$ cat config.mk
export PLATFORM = ihp-sg13g2
export DESIGN_NAME = capture_word_fifo
export DESIGN_NICKNAME = d
export VERILOG_FILES = /design/src/rtl/capture_pkg.sv /design/src/rtl/capture_word_fifo_sync.sv /design/src/rtl/capture_word_fifo.sv
export SDC_FILE = /design/constraint.sdc
export NUM_CORES = 1
export LEC_CHECK = 0
export ABC_AREA = 1
export BUFFER_PORTS_ARGS = -buffer_cell sg13g2_buf_2
export CORE_MARGIN = 18
export CORE_UTILIZATION = 35
export CTS_BUF_LIST = sg13g2_buf_2
export DETAILED_ROUTE_END_ITERATION = 10
export GPL_TIMING_DRIVEN = 0
export SYNTH_ARGS = -nofsm -noshare
export SYNTH_HDL_FRONTEND = slang
export SYNTH_HIERARCHICAL = 1
export SYNTH_SLANG_ARGS = --single-unit
$ cat constraint.sdc
create_clock -name clk -period 2.95 [get_ports clk]
set_input_delay 0.59 -clock clk [delete_from_list [all_inputs] [get_ports clk]]
set_output_delay 0.59 -clock clk [all_outputs]
set_load 0.01 [all_outputs]
$ cat src/rtl/capture_pkg.sv
// Shared defaults and helpers for the strobe-captured word FIFO.
// The optional drop counter is enabled by defining CAPTURE_DROP_CNT_EN.
package capture_pkg;

    localparam int DATA_W_DEF      = 6;
    localparam int DEPTH_DEF       = 4;
    localparam int SYNC_STAGES_DEF = 2;
    localparam int DROP_CNT_W      = 8;

    typedef logic [DATA_W_DEF-1:0] word_t;

    // Saturating increment for the drop counter; sticks at all-ones.
    function automatic logic [DROP_CNT_W-1:0] sat_inc(input logic [DROP_CNT_W-1:0] value);
        logic [DROP_CNT_W-1:0] result;
        if (value == {DROP_CNT_W{1'b1}}) begin
            result = value;
        end else begin
            result = value + {{(DROP_CNT_W-1){1'b0}}, 1'b1};
        end
        return result;
    endfunction

endpackage

$ cat src/rtl/capture_word_fifo_sync.sv
// Strobe synchroniser plus rising-edge detector. All flops reset to ones so a
// strobe held at either level across reset never reads as a fresh rising edge.
module strobe_sync_edge #(
    parameter int SYNC_STAGES = 2
) (
    input  logic clk,
    input  logic rst_n,
    input  logic async_in,
    output logic rise_pulse
);

    logic [SYNC_STAGES-1:0] sync_r;
    logic                   prev_r;

    // Synchroniser chain and one-cycle-delayed copy of its output for edge detection
    always_ff @(posedge clk or negedge rst_n) begin
        if (!rst_n) begin
            sync_r <= {SYNC_STAGES{1'b1}};
            prev_r <= 1'b1;
        end else begin
            sync_r <= {sync_r[SYNC_STAGES-2:0], async_in};
            prev_r <= sync_r[SYNC_STAGES-1];
        end
    end

    assign rise_pulse = sync_r[SYNC_STAGES-1] & ~prev_r;

endmodule

$ cat src/rtl/capture_word_fifo.sv
// Takes the upstream capture register's word into the clk domain on each strobe rising
// edge and buffers it in a first-word-fall-through FIFO. Optional: CAPTURE_DROP_CNT_EN.
module capture_word_fifo
    import capture_pkg::*;
#(
    parameter int DATA_W      = DATA_W_DEF,
    parameter int DEPTH       = DEPTH_DEF,
    parameter int SYNC_STAGES = SYNC_STAGES_DEF
) (
    input  logic                    clk,
    input  logic                    rst_n,
    input  logic                    cap_strobe,
    input  logic [DATA_W-1:0]       cap_data,
    output logic                    out_valid,
    output logic [DATA_W-1:0]       out_data,
    input  logic                    out_ready,
    output logic [$clog2(DEPTH):0]  level,
    output logic                    ovf,
    input  logic                    ovf_clr,
    output logic [DROP_CNT_W-1:0]   drop_cnt
);

    localparam int PTR_W = $clog2(DEPTH);
    localparam int LVL_W = PTR_W + 1;
    localparam logic [LVL_W-1:0] FULL_LVL = LVL_W'(DEPTH);

    logic                push_s;
    logic                pop_s;
    logic                full_s;
    logic                wr_en_s;
    logic                drop_s;
    logic [LVL_W-1:0]    level_nxt_s;
    logic [PTR_W-1:0]    rd_ptr_nxt_s;
    logic [DATA_W-1:0]   head_nxt_s;

    logic [DATA_W-1:0]   mem_r [DEPTH];
    logic [PTR_W-1:0]    wr_ptr_r;
    logic [PTR_W-1:0]    rd_ptr_r;
    logic [LVL_W-1:0]    level_r;
    logic                out_valid_r;
    logic [DATA_W-1:0]   out_data_r;
    logic                ovf_r;

    // cap_data is taken unsynchronised: it settled well before the synchronised edge appears
    strobe_sync_edge #(
        .SYNC_STAGES (SYNC_STAGES)
    ) u_strobe_sync (
        .clk        (clk),
        .rst_n      (rst_n),
        .async_in   (cap_strobe),
        .rise_pulse (push_s)
    );

    // Push/pop arbitration: a pop on a full FIFO frees the slot the same cycle's push needs
    always_comb begin
        full_s  = (level_r == FULL_LVL);
        pop_s   = out_valid_r & out_ready;
        wr_en_s = push_s & (~full_s | pop_s);
        drop_s  = push_s & full_s & ~pop_s;
    end

    // Next occupancy and read pointer
    always_comb begin
        level_nxt_s  = level_r;
        rd_ptr_nxt_s = rd_ptr_r;
        case ({wr_en_s, pop_s})
            2'b10:   level_nxt_s = level_r + LVL_W'(1);
            2'b01:   level_nxt_s = level_r - LVL_W'(1);
            default: level_nxt_s = level_r;
        endcase
        if (pop_s) begin
            rd_ptr_nxt_s = rd_ptr_r + PTR_W'(1);
        end else begin
            rd_ptr_nxt_s = rd_ptr_r;
        end
    end

    // Next head word; bypasses the array when the word being written becomes the head
    always_comb begin
        head_nxt_s = {DATA_W{1'b0}};
        if (level_nxt_s == LVL_W'(0)) begin
            head_nxt_s = {DATA_W{1'b0}};
        end else if (wr_en_s && (wr_ptr_r == rd_ptr_nxt_s)) begin
            head_nxt_s = cap_data;
        end else begin
            head_nxt_s = mem_r[rd_ptr_nxt_s];
        end
    end

    // Storage array write
    always_ff @(posedge clk or negedge rst_n) begin
        if (!rst_n) begin
            for (int i = 0; i < DEPTH; i++) begin
                mem_r[i] <= {DATA_W{1'b0}};
            end
        end else if (wr_en_s) begin
            mem_r[wr_ptr_r] <= cap_data;
        end else begin
            mem_r[wr_ptr_r] <= mem_r[wr_ptr_r];
        end
    end

    // Pointers, level and registered output port
    always_ff @(posedge clk or negedge rst_n) begin
        if (!rst_n) begin
            wr_ptr_r    <= PTR_W'(0);
            rd_ptr_r    <= PTR_W'(0);
            level_r     <= LVL_W'(0);
            out_valid_r <= 1'b0;
            out_data_r  <= {DATA_W{1'b0}};
        end else begin
            if (wr_en_s) begin
                wr_ptr_r <= wr_ptr_r + PTR_W'(1);
            end else begin
                wr_ptr_r <= wr_ptr_r;
            end
            rd_ptr_r    <= rd_ptr_nxt_s;
            level_r     <= level_nxt_s;
            out_valid_r <= (level_nxt_s != LVL_W'(0));
            out_data_r  <= head_nxt_s;
        end
    end

    // Sticky overflow flag; a drop in the same cycle as a clear keeps it set
    always_ff @(posedge clk or negedge rst_n) begin
        if (!rst_n) begin
            ovf_r <= 1'b0;
        end else if (drop_s) begin
            ovf_r <= 1'b1;
        end else if (ovf_clr) begin
            ovf_r <= 1'b0;
        end else begin
            ovf_r <= ovf_r;
        end
    end

`ifdef CAPTURE_DROP_CNT_EN
    logic [DROP_CNT_W-1:0] drop_cnt_r;

    // Saturating drop counter; a drop coinciding with a clear restarts the count at one
    always_ff @(posedge clk or negedge rst_n) begin
        if (!rst_n) begin
            drop_cnt_r <= {DROP_CNT_W{1'b0}};
        end else if (drop_s && ovf_clr) begin
            drop_cnt_r <= DROP_CNT_W'(1);
        end else if (drop_s) begin
            drop_cnt_r <= sat_inc(drop_cnt_r);
        end else if (ovf_clr) begin
            drop_cnt_r <= {DROP_CNT_W{1'b0}};
        end else begin
            drop_cnt_r <= drop_cnt_r;
        end
    end

    assign drop_cnt = drop_cnt_r;
`else
    assign drop_cnt = {DROP_CNT_W{1'b0}};
`endif

    assign out_valid = out_valid_r;
    assign out_data  = out_data_r;
    assign level     = level_r;
    assign ovf       = ovf_r;

endmodule

==> results of run 1 <==
## area by class of cell
cell class                 instances  area [µm²]  share of cell area [%]
tie                                8        58.1                    1.22
timing repair buffer              36         299                    6.30
buffer                            17         167                    3.51
inverter                          47         259                    5.46
clock inverter                     6        32.7                   0.687
clock buffer                       9        81.6                    1.72
sequential                        42        2060                    43.3
multi-input combinational        214        1800                    37.8
## logic make-up after synthesis
group                     Yosys count  synth area share [%]
xor gates and xnor gates            4                  1.35
DFF                                42                  48.0
AOI/OAI and AO/OA                  34                  7.19
buffers and inverters              64                  9.94
and+or+nand+nor                   176                  33.3
other                               1                 0.169
## through the flow
step	setup WS (ns)	util, %
global route	1.23	39.3
global placement	1.25	37.4
detailed placement	1.06	38.3
finish	1.33	39.3
floorplan	1.59	-
CTS	1.35	39.3
## per-layer routing
metal	track usage, %	wire [µm]
Metal5	0	0
Metal2	14.9	4300
Metal3	8.97	3920
Metal4	0.345	575
## synth_stat cells
library cell and count:
nor2b_2 1, nor2_2 4, nor3_2 1, buf_8 2, nand3_1 42, nor2_1 69
tielo 1, nand2_2 6, inv_2 2, inv_1 45, nor4_1 6, xnor2_1 2
buf_1 9, dfrbpq_1 42, a21oi_1 6, nand4_1 1, buf_2 6, xor2_1 2
nand2_1 46, o21ai_1 28
## how the worst max path moves through the flow
stage,start,to,slack (ns),depth (start not counted)
final,out_ready,out_data[4]$_DFF_PN0_,1.33,12
after CTS,out_ready,out_data[4]$_DFF_PN0_,1.35,12
after floorplan,out_ready,out_data[0]$_DFF_PN0_,1.59,10
after detailed placement,out_ready,out_data[4]$_DFF_PN0_,1.06,12
after global placement,out_ready,out_data[0]$_DFF_PN0_,1.25,10
after global routing,out_ready,out_data[4]$_DFF_PN0_,1.23,12
## power groups by stage
stage	Sequential, W	Clock (W)	Combinational (W)
floorplan	0.00120	0	0.000613
global placement	0.00120	0	0.000849
detailed placement	0.00120	0	0.000892
CTS	0.00118	0.000202	0.000897
global route	0.00120	0.000227	0.00102
finish	0.00118	0.000199	0.000902
## state kept, by name (all words and copies together), names as in the netlist
signal and flops:
level 3, mem_r 24, out_data 6, out_valid 1, ovf 1, rd_ptr_r 2, u_strobe_sync/prev_r 1, u_strobe_sync/sync_r 2
wr_ptr_r 2
## worst reg2reg max path: stages, from the launching register on
cell and delay (ns):
dfrbpq_1 0.22, nand2_2 0.11, inv_1 0.05, nor2_1 0.06
nor2b_2 0.09, buf_8 0.09, buf_1 0.17, nand3_1 0.13
nor2_2 0.19, nor2_1 0.08, nor2_1 0.11, nor2_1 0.05
==> flow_summary.json, run 1 <==
{
  "detailedPlacementHpwl_mm": 6.57,
  "htreeDepth": 3,
  "worstReg2RegEnd": "out_data[4]$_DFF_PN0_",
  "floorplan.rows": 29,
  "drt-vias-per-instance": 5.71,
  "startpoint_type": "input pin",
  "rr_worst_depth": 11,
  "synth.cell_area_mm2": 0.00429,
  "most_repeated_library_cell_on_the_critical_path": "nor2_1",
  "totalNegativeSetupSlack_ns": 0,
  "hp-class": "flip-flop to flip-flop",
  "most-common-layout-cells": "nor2_1, inv_1, nand2_1, nand3_1, dfrbpq_1",
  "cp.required_ns": 3.09,
  "synthToLayoutAreaGrowth_pct": 10.8,
  "hold_path_end": "u_strobe_sync/sync_r[1]$_DFF_PN1_",
  "report.power.total_w": 0.00229,
  "fp.dieArea_mm2": 0.0215,
  "critical_path.slowest_cell": "nor2_2",
  "n_tap_cell": 0,
  "area_leader_netlist": "dfrbpq_1",
  "timing.max_slew.rel_slack_pct": 88.5,
  "drv.max_cap_violation_count": 0,
  "floorplan.die.height_um": 147,
  "grt_pass1_vias": 2190,
  "drt_drc_violations_left": 0,
  "slew_violations": 0,
  "max_slew.worst_pin.slew_ns": 0.288,
  "power.share.switching_pct": 34.6,
  "wirelength_mm": 8.80,
  "num-fill-cells": 806,
  "clock_path_buffers": 2,
  "cts-buffers-inserted": 9,
  "cts-hold-fix-buffers": 0,
  "final.period_utilization_pct": 54.8,
  "placement.io_buffers": 21,
  "max_freq_mhz": 619,
  "die_w_um": 147,
  "worstHoldPathCells": 0,
  "cts_tree": "done",
  "final_common_cell": "nor2_1",
  "synth.top_cells.by_area": "dfrbpq_1, nor2_1, nand3_1",
  "rr_startpoint": "out_valid$_DFF_PN0_",
  "buffer_cell_driving_the_clock_tree_root": "buf_2",
  "internal_power_w": 0.00149,
  "grt_usage_pct": 5.85,
  "cpPeakStageDelay_ns": 0.19,
  "drive_above_1_share_pct": 13.7,
  "final.setup_skew_ns": 0.0133,
  "cts.repair_timing.setup_buffer_count": 0,
  "final_net_count": 386,
  "minimum_clock_period_after_layout_ns": 1.62,
  "critical_path_buf_inv_count": 4,
  "worst_ep_arrival_time_ns": 1.76,
  "instance_area_after_placement_mm2": 0.00464,
  "drt.antenna.violating_nets": 0,
  "num_antenna_cells": 0,
  "insertion_delay_ns": 0.27,
  "report.final.hold_viol_count": 0,
  "setup_violations": 0,
  "average_wire_per_cell_in_the_routed_design_um": 23.2,
  "cts.sinks": 42,
  "final_design_area_no_fill_mm2": 0.00475,
  "clkSlewWorstSetupHoldPaths_ns": 0.07,
  "grt_pass1_wl_mm": 13.9,
  "fin_cells": 379,
  "dpl.cell_count": 364,
  "power_density_mw_per_mm2": 481,
  "worstSetupEndpointType": "flip-flop",
  "routability_congestion_estimate": 0.483,
  "initial_utilization_pct": 35.4,
  "core_area_mm2": 0.0121,
  "portion_of_total_power_attributed_to_combinational_logic_pct": 39.5,
  "vdd_ir_drop_max_uv": 4260,
  "r2r_setup_slack_ns": 1.51,
  "pin_count": 30,
  "avgSynthCellArea_um2": 13.4,
  "timing.critical_path.fanout_max": 8,
  "grt.overflow.total": 0,
  "yosysSeqAreaShare_pct": 48.0,
  "ys_types": 20,
  "drt_pre_antenna_iters": 4,
  "min_hold_slack_ns": 0.204,
  "post-synth-top-area-fraction_pct": 48.0,
  "drt-initial-drc-count": 185,
  "pins_over_their_fanout_limit": 0,
  "postSynthCellCount": 321,
  "rsz_0062_raised_after_global_routing": "false",
  "worst_path_dominant_cell_family": "simple AND/OR/NAND/NOR gates",
  "total_switching_power_w": 0.000791,
  "crit_path_kind": "input pin to flip-flop",
  "min-delay-start": "u_strobe_sync/sync_r[0]$_DFF_PN1_",
  "detailroute.via_count": 2163,
  "largest_net_degree_at_the_start_of_global_routing": 9,
  "antenna_found_initial": 0,
  "postSynthRegisterBits": 42,
  "fraction_of_power_consumed_by_sequential_logic_pct": 51.8,
  "post_cts_resized": 0,
  "p_leak_nw": 472,
  "yosysWarnings": 4,
  "run_status": "finished clean",
  "timing.critical_path.cells": "buf_2 -> nand2_2 -> inv_1 -> nor2_1 -> nor2b_2 -> buf_8 -> buf_1 -> nand3_1 -> nor2_2 -> nor2_1 -> nor2_1 -> nor2_1",
  "power_frac_clock_pct": 8.7
}
Power figures use the tool's default switching activity.
==> run 2, diff against run 1 <==
==> constraint.sdc (replaced) <==
create_clock -name clk -period 1.6 [get_ports clk]
set_input_delay 0.32 -clock clk [delete_from_list [all_inputs] [get_ports clk]]
set_output_delay 0.32 -clock clk [all_outputs]
set_load 0.01 [all_outputs]
==> run 2 against run 1 <==
  * Sequential power increased by 85%
  * Worst setup slack worse by 1.2 ns
  * Flip-flop and latch count stayed put
  * Clock power increased by 85%
  * Register-to-register slack worse by 1.4 ns
  * Sequential share of layout area fell by 0.21 points
  * Power increased by 85%
  * Via count rose by 0.97%
  * Clock skew about the same
  * Final area grew 0.50%
  * Final cell count grew 0.26%
  * Combinational power up 86%
  * Largest power group unchanged
==> flow_summary.json, run 2 (same netlist as run 1, synthesis figures left out) <==
{
  "run_status": "finished clean",
  "hp-class": "input pin to flip-flop",
  "clkSlewWorstSetupHoldPaths_ns": 0.07,
  "drt_pre_antenna_iters": 4,
  "fin_cells": 380,
  "final_common_cell": "nor2_1",
  "detailroute.via_count": 2184,
  "core_area_mm2": 0.0121,
  "wirelength_mm": 8.83,
  "clock_path_buffers": 2,
  "slew_violations": 0,
  "cts_tree": "done",
  "power_density_mw_per_mm2": 885,
  "drt_drc_violations_left": 0,
  "worstSetupEndpointType": "flip-flop",
  "worst_ep_arrival_time_ns": 1.57,
  "drv.max_cap_violation_count": 0,
  "instance_area_after_placement_mm2": 0.00464,
  "die_w_um": 147,
  "max_slew.worst_pin.slew_ns": 0.279,
  "drt-initial-drc-count": 200,
  "r2r_setup_slack_ns": 0.16,
  "largest_register_ffs": 24,
  "drt.antenna.violating_nets": 0,
  "final_design_area_no_fill_mm2": 0.00478,
  "grt.overflow.total": 0,
  "cts.sinks": 42,
  "p_leak_nw": 471,
  "fp.dieArea_mm2": 0.0215,
  "placement.io_buffers": 21,
  "minimum_clock_period_after_layout_ns": 1.44,
  "floorplan.die.height_um": 147,
  "largest_net_degree_at_the_start_of_global_routing": 9,
  "grt_pass1_wl_mm": 13.9,
  "n_tap_cell": 0,
  "crit_path_kind": "flip-flop to flip-flop",
  "final.setup_skew_ns": 0.0134,
  "most-common-layout-cells": "nor2_1, inv_1, nand2_1, nand3_1, dfrbpq_1",
  "detailedPlacementHpwl_mm": 6.57,
  "average_wire_per_cell_in_the_routed_design_um": 23.2,
  "setup_violations": 0,
  "layout.core_utilization_pct": 39.5,
  "grt_usage_pct": 5.85,
  "initial_utilization_pct": 35.4,
  "floorplan.rows": 29,
  "dpl.cell_count": 364,
  "drive_above_1_share_pct": 13.9,
  "preCtsSetupSlack_ns": -0.0185,
  "post-route-worst-setup-slack_ns": 0.158,
  "insertion_delay_ns": 0.27,
  "min_hold_slack_ns": 0.158,
  "pins_over_their_fanout_limit": 0,
  "antenna_found_initial": 0,
  "cts-hold-fix-buffers": 0,
  "rsz_0062_raised_after_global_routing": "false",
  "cts-buffers-inserted": 9,
  "vdd_ir_drop_max_uv": 7890,
  "num-fill-cells": 805,
  "timing.critical_path.fanout_max": 8,
  "drt-vias-per-instance": 5.75,
  "final.period_utilization_pct": 90.1,
  "synthToLayoutAreaGrowth_pct": 11.4,
  "timing.max_slew.rel_slack_pct": 88.9,
  "grt_pass1_vias": 2190,
  "num_antenna_cells": 0,
  "htreeDepth": 3,
  "pin_count": 30,
  "max_freq_mhz": 693,
  "cp.required_ns": 1.73,
  "buffer_cell_driving_the_clock_tree_root": "buf_2",
  "routability_congestion_estimate": 0.483,
  "regMostFlops": "mem_r",
  "report.final.hold_viol_count": 0,
  "final_net_count": 387,
  "startpoint_type": "flip-flop"
}
## run 2: cell count changes in the layout (fill, tap and decap cells not counted)
cell   before  now
buf_8       2    3
## run 2: area by class of cell
cell class / instances / area [µm²] / share of cell area [%]
Sequential cell: 42 / 2060 / 43.1
Multi-Input combinational cell: 214 / 1800 / 37.6
Timing Repair Buffer: 37 / 323 / 6.76
Inverter: 47 / 259 / 5.43
Buffer: 17 / 167 / 3.50
Clock buffer: 9 / 81.6 / 1.71
Tie cell: 8 / 58.1 / 1.22
Clock inverter: 6 / 32.7 / 0.684
## run 2: path summary, 6_finish.rpt
kind	start	endpoint	cells past startpoint
min	cap_strobe	u_strobe_sync/sync_r[0]$_DFF_PN1_	2
max reg2reg	wr_ptr_r[0]$_DFFE_PN0P_	mem_r[7]$_DFFE_PN0P_	7
max in group asynchronous	rst_n	out_data[2]$_DFF_PN0_	4
min reg2reg	u_strobe_sync/sync_r[0]$_DFF_PN1_	u_strobe_sync/sync_r[1]$_DFF_PN1_	0
max	wr_ptr_r[0]$_DFFE_PN0P_	mem_r[7]$_DFFE_PN0P_	7
min in group asynchronous	rst_n	mem_r[3]$_DFFE_PN0P_	2
## run 2: per-layer routing
| metal | vias up | GRT usage [%] | routed length, µm | part of all wire (%) |
|---|---|---|---|---|
| Metal5 | - | 0 | 0 | 0 |
| Metal4 | 0 | 0.345 | 670 | 7.6 |
| Metal3 | 87 | 8.97 | 3890 | 44 |
| Metal2 | 960 | 14.9 | 4270 | 48 |
| Metal1 | 1137 | - | - | - |
## run 2: repair_timing
action                                  4_1_cts  5_1_grt
setup buffers                                 0        1
gates resized for setup                       0        0
endpoints found under the setup margin        0        1
## run 2: metrics by stage
stage	setup TNS, ns	power (W)
final	0	0.00423
after global routing	0	0.00453
after floorplan	0	0.00334
after global placement	0	0.00377
after detailed placement	-0.0350	0.00386
after CTS	0	0.00421
## run 2: report_power, final
group	total [W]	switching, W	internal, W
Combinational	0.00168	0.00108	0.000598
Clock	0.000368	0.000245	0.000123
Sequential	0.00218	0.000139	0.00204
Total	0.00423	0.00146	0.00277
## run 2: critical path, cell delays in order (launching register included)
cell      delay (ns)
dfrbpq_1        0.22
inv_1           0.09
nand2_1         0.26
inv_1           0.20
buf_2           0.14
buf_1           0.20
nand3_1         0.14
o21ai_1         0.06
==> run 3, diff against run 2 <==
--- a/config.mk
+++ b/config.mk
@@ -12,6 +12,7 @@
 export CTS_BUF_LIST = sg13g2_buf_2
 export DETAILED_ROUTE_END_ITERATION = 10
 export GPL_TIMING_DRIVEN = 0
+export PLACE_DENSITY_LB_ADDON = 0.15
 export SYNTH_ARGS = -nofsm -noshare
 export SYNTH_HDL_FRONTEND = slang
 export SYNTH_HIERARCHICAL = 1
==> run 3 against run 2 <==
  * Critical path depth is the same
  * Count of clock-buffer cells in the layout is the same
  * Register-to-register slack is essentially flat
  * Clock skew down 0.0050 ns
  * First-iteration DRC count decreased by 28%
  * Non-clock buffer count fell by 1
  * Sequential share of layout area is 0.16 points higher
==> flow_summary.json, run 3 (same netlist as run 1, synthesis figures left out) <==
{
  "final.setup_skew_ns": 0.00833,
  "final_design_area_no_fill_mm2": 0.00476,
  "startpoint_type": "flip-flop",
  "core_area_mm2": 0.0121,
  "portion_of_total_power_attributed_to_combinational_logic_pct": 39.7,
  "largest_register_ffs": 24,
  "num_antenna_cells": 0,
  "n_tap_cell": 0,
  "floorplan.rows": 29,
  "antenna_found_initial": 0,
  "detailroute.via_count": 2187,
  "max_freq_mhz": 699,
  "rsz_0062_raised_after_global_routing": "false",
  "clock_path_buffers": 2,
  "worst_ep_arrival_time_ns": 1.56,
  "max_slew.worst_pin.slew_ns": 0.285,
  "setup_violations": 0,
  "total_switching_power_w": 0.00148,
  "instance_area_after_placement_mm2": 0.00464,
  "preCtsSetupSlack_ns": -0.0853,
  "cts-buffers-inserted": 9,
  "largest_net_degree_at_the_start_of_global_routing": 9,
  "drive_above_1_share_pct": 14.2,
  "timing.critical_path.fanout_max": 8,
  "crit_path_kind": "flip-flop to flip-flop",
  "p_leak_nw": 471,
  "pin_count": 30,
  "insertion_delay_ns": 0.26,
  "power_frac_clock_pct": 8.7,
  "drt-vias-per-instance": 5.77,
  "final_common_cell": "nor2_1",
  "synthToLayoutAreaGrowth_pct": 11.0,
  "routability_congestion_estimate": 0.495,
  "grt_pass1_wl_mm": 14.4,
  "fp.dieArea_mm2": 0.0215,
  "wirelength_mm": 9.15,
  "drt_drc_violations_left": 0,
  "pins_over_their_fanout_limit": 0,
  "power.share.switching_pct": 35.0,
  "grt_usage_pct": 6.09,
  "power_density_mw_per_mm2": 892,
  "report.power.total_w": 0.00424,
  "vdd_ir_drop_max_uv": 9170,
  "hp-class": "input pin to flip-flop",
  "cts.repair_timing.setup_buffer_count": 0,
  "cp.required_ns": 1.73,
  "buffer_cell_driving_the_clock_tree_root": "buf_2",
  "timing.max_slew.rel_slack_pct": 88.6,
  "drt_pre_antenna_iters": 4,
  "average_wire_per_cell_in_the_routed_design_um": 24.1,
  "detailedPlacementHpwl_mm": 6.84,
  "clkSlewWorstSetupHoldPaths_ns": 0.07,
  "slew_violations": 0,
  "fraction_of_power_consumed_by_sequential_logic_pct": 51.6,
  "htreeDepth": 3,
  "placement.io_buffers": 21,
  "minimum_clock_period_after_layout_ns": 1.43,
  "num-fill-cells": 805,
  "internal_power_w": 0.00276,
  "drt-initial-drc-count": 145,
  "cts_tree": "done",
  "die_w_um": 147,
  "regMostFlops": "mem_r",
  "grt.overflow.total": 0,
  "drv.max_cap_violation_count": 0,
  "register_area_mm2": 0.00206,
  "min_hold_slack_ns": 0.163,
  "grt_pass1_vias": 2257,
  "run_status": "finished clean",
  "layout.core_utilization_pct": 39.3,
  "post-route-worst-setup-slack_ns": 0.169,
  "final_net_count": 386,
  "final.period_utilization_pct": 89.5,
  "floorplan.die.height_um": 147,
  "report.final.hold_viol_count": 0,
  "drt.antenna.violating_nets": 0,
  "worstSetupEndpointType": "flip-flop",
  "cts.sinks": 42,
  "combined_area_of_the_multi_input_logic_cells_mm2": 0.00180,
  "most-common-layout-cells": "nor2_1, inv_1, nand2_1, nand3_1, dfrbpq_1",
  "initial_utilization_pct": 35.4
}
run 3: worst paths after layout:
path	cells after the start	slack [ns]	start	endpoint
worst max-delay path	7	0.17	wr_ptr_r[0]$_DFFE_PN0P_	mem_r[7]$_DFFE_PN0P_
worst min-delay path	2	0.16	cap_strobe	u_strobe_sync/sync_r[0]$_DFF_PN1_
worst max register to register	7	0.17	wr_ptr_r[0]$_DFFE_PN0P_	mem_r[7]$_DFFE_PN0P_
worst min register to register	0	0.20	u_strobe_sync/sync_r[0]$_DFF_PN1_	u_strobe_sync/sync_r[1]$_DFF_PN1_
max in group asynchronous	4	0.72	rst_n	out_data[3]$_DFF_PN0_
min in group asynchronous	2	0.35	rst_n	mem_r[8]$_DFFE_PN0P_
run 3: through the flow:
stage | instances | TNS [ns]
after detailed placement | 364 | -0.178
after global placement | 349 | 0
after CTS | 379 | 0
final | 379 | 0
after floorplan | 328 | 0
after global routing | 379 | 0
run 3: layout make-up:
| class | instances | share of cell area [%] |
|---|---|---|
| Clock buffer | 9 | 1.72 |
| Clock inverter | 6 | 0.686 |
| Inverter | 47 | 5.45 |
| Sequential cell | 42 | 43.2 |
| Tie cell | 8 | 1.22 |
| Timing Repair Buffer | 36 | 6.33 |
| Buffer | 17 | 3.51 |
| Multi-Input combinational cell | 214 | 37.8 |
run 3: layer usage:
| metal | GRT usage (%) | routed length (µm) | vias to the layer above |
|---|---|---|---|
| Metal1 | - | - | 1141 |
| Metal2 | 15.2 | 4620 | 1014 |
| Metal3 | 9.82 | 4270 | 32 |
| Metal4 | 0 | 258 | 0 |
| Metal5 | 0 | 0 | - |
run 3: power groups by stage:
stage / Sequential [W] / Combinational [W] / Clock, W
after global placement: 0.00222 / 0.00161 / 0
after floorplan: 0.00221 / 0.00113 / 0
after global routing: 0.00222 / 0.00191 / 0.000431
final: 0.00219 / 0.00168 / 0.000368
after detailed placement: 0.00223 / 0.00166 / 0
after CTS: 0.00219 / 0.00167 / 0.000386
run 3: critical path, stage by stage, from the launching register on:
cell	delay, ns
dfrbpq_1	0.22
inv_1	0.10
nand2_1	0.27
inv_1	0.20
buf_2	0.14
buf_1	0.20
nand3_1	0.12
o21ai_1	0.05
run 3: what timing repair did:
action                                  in CTS  in global routing
gates resized for setup                      0                  2
endpoints found under the setup margin       0                  2
hold buffers                                 0                  0
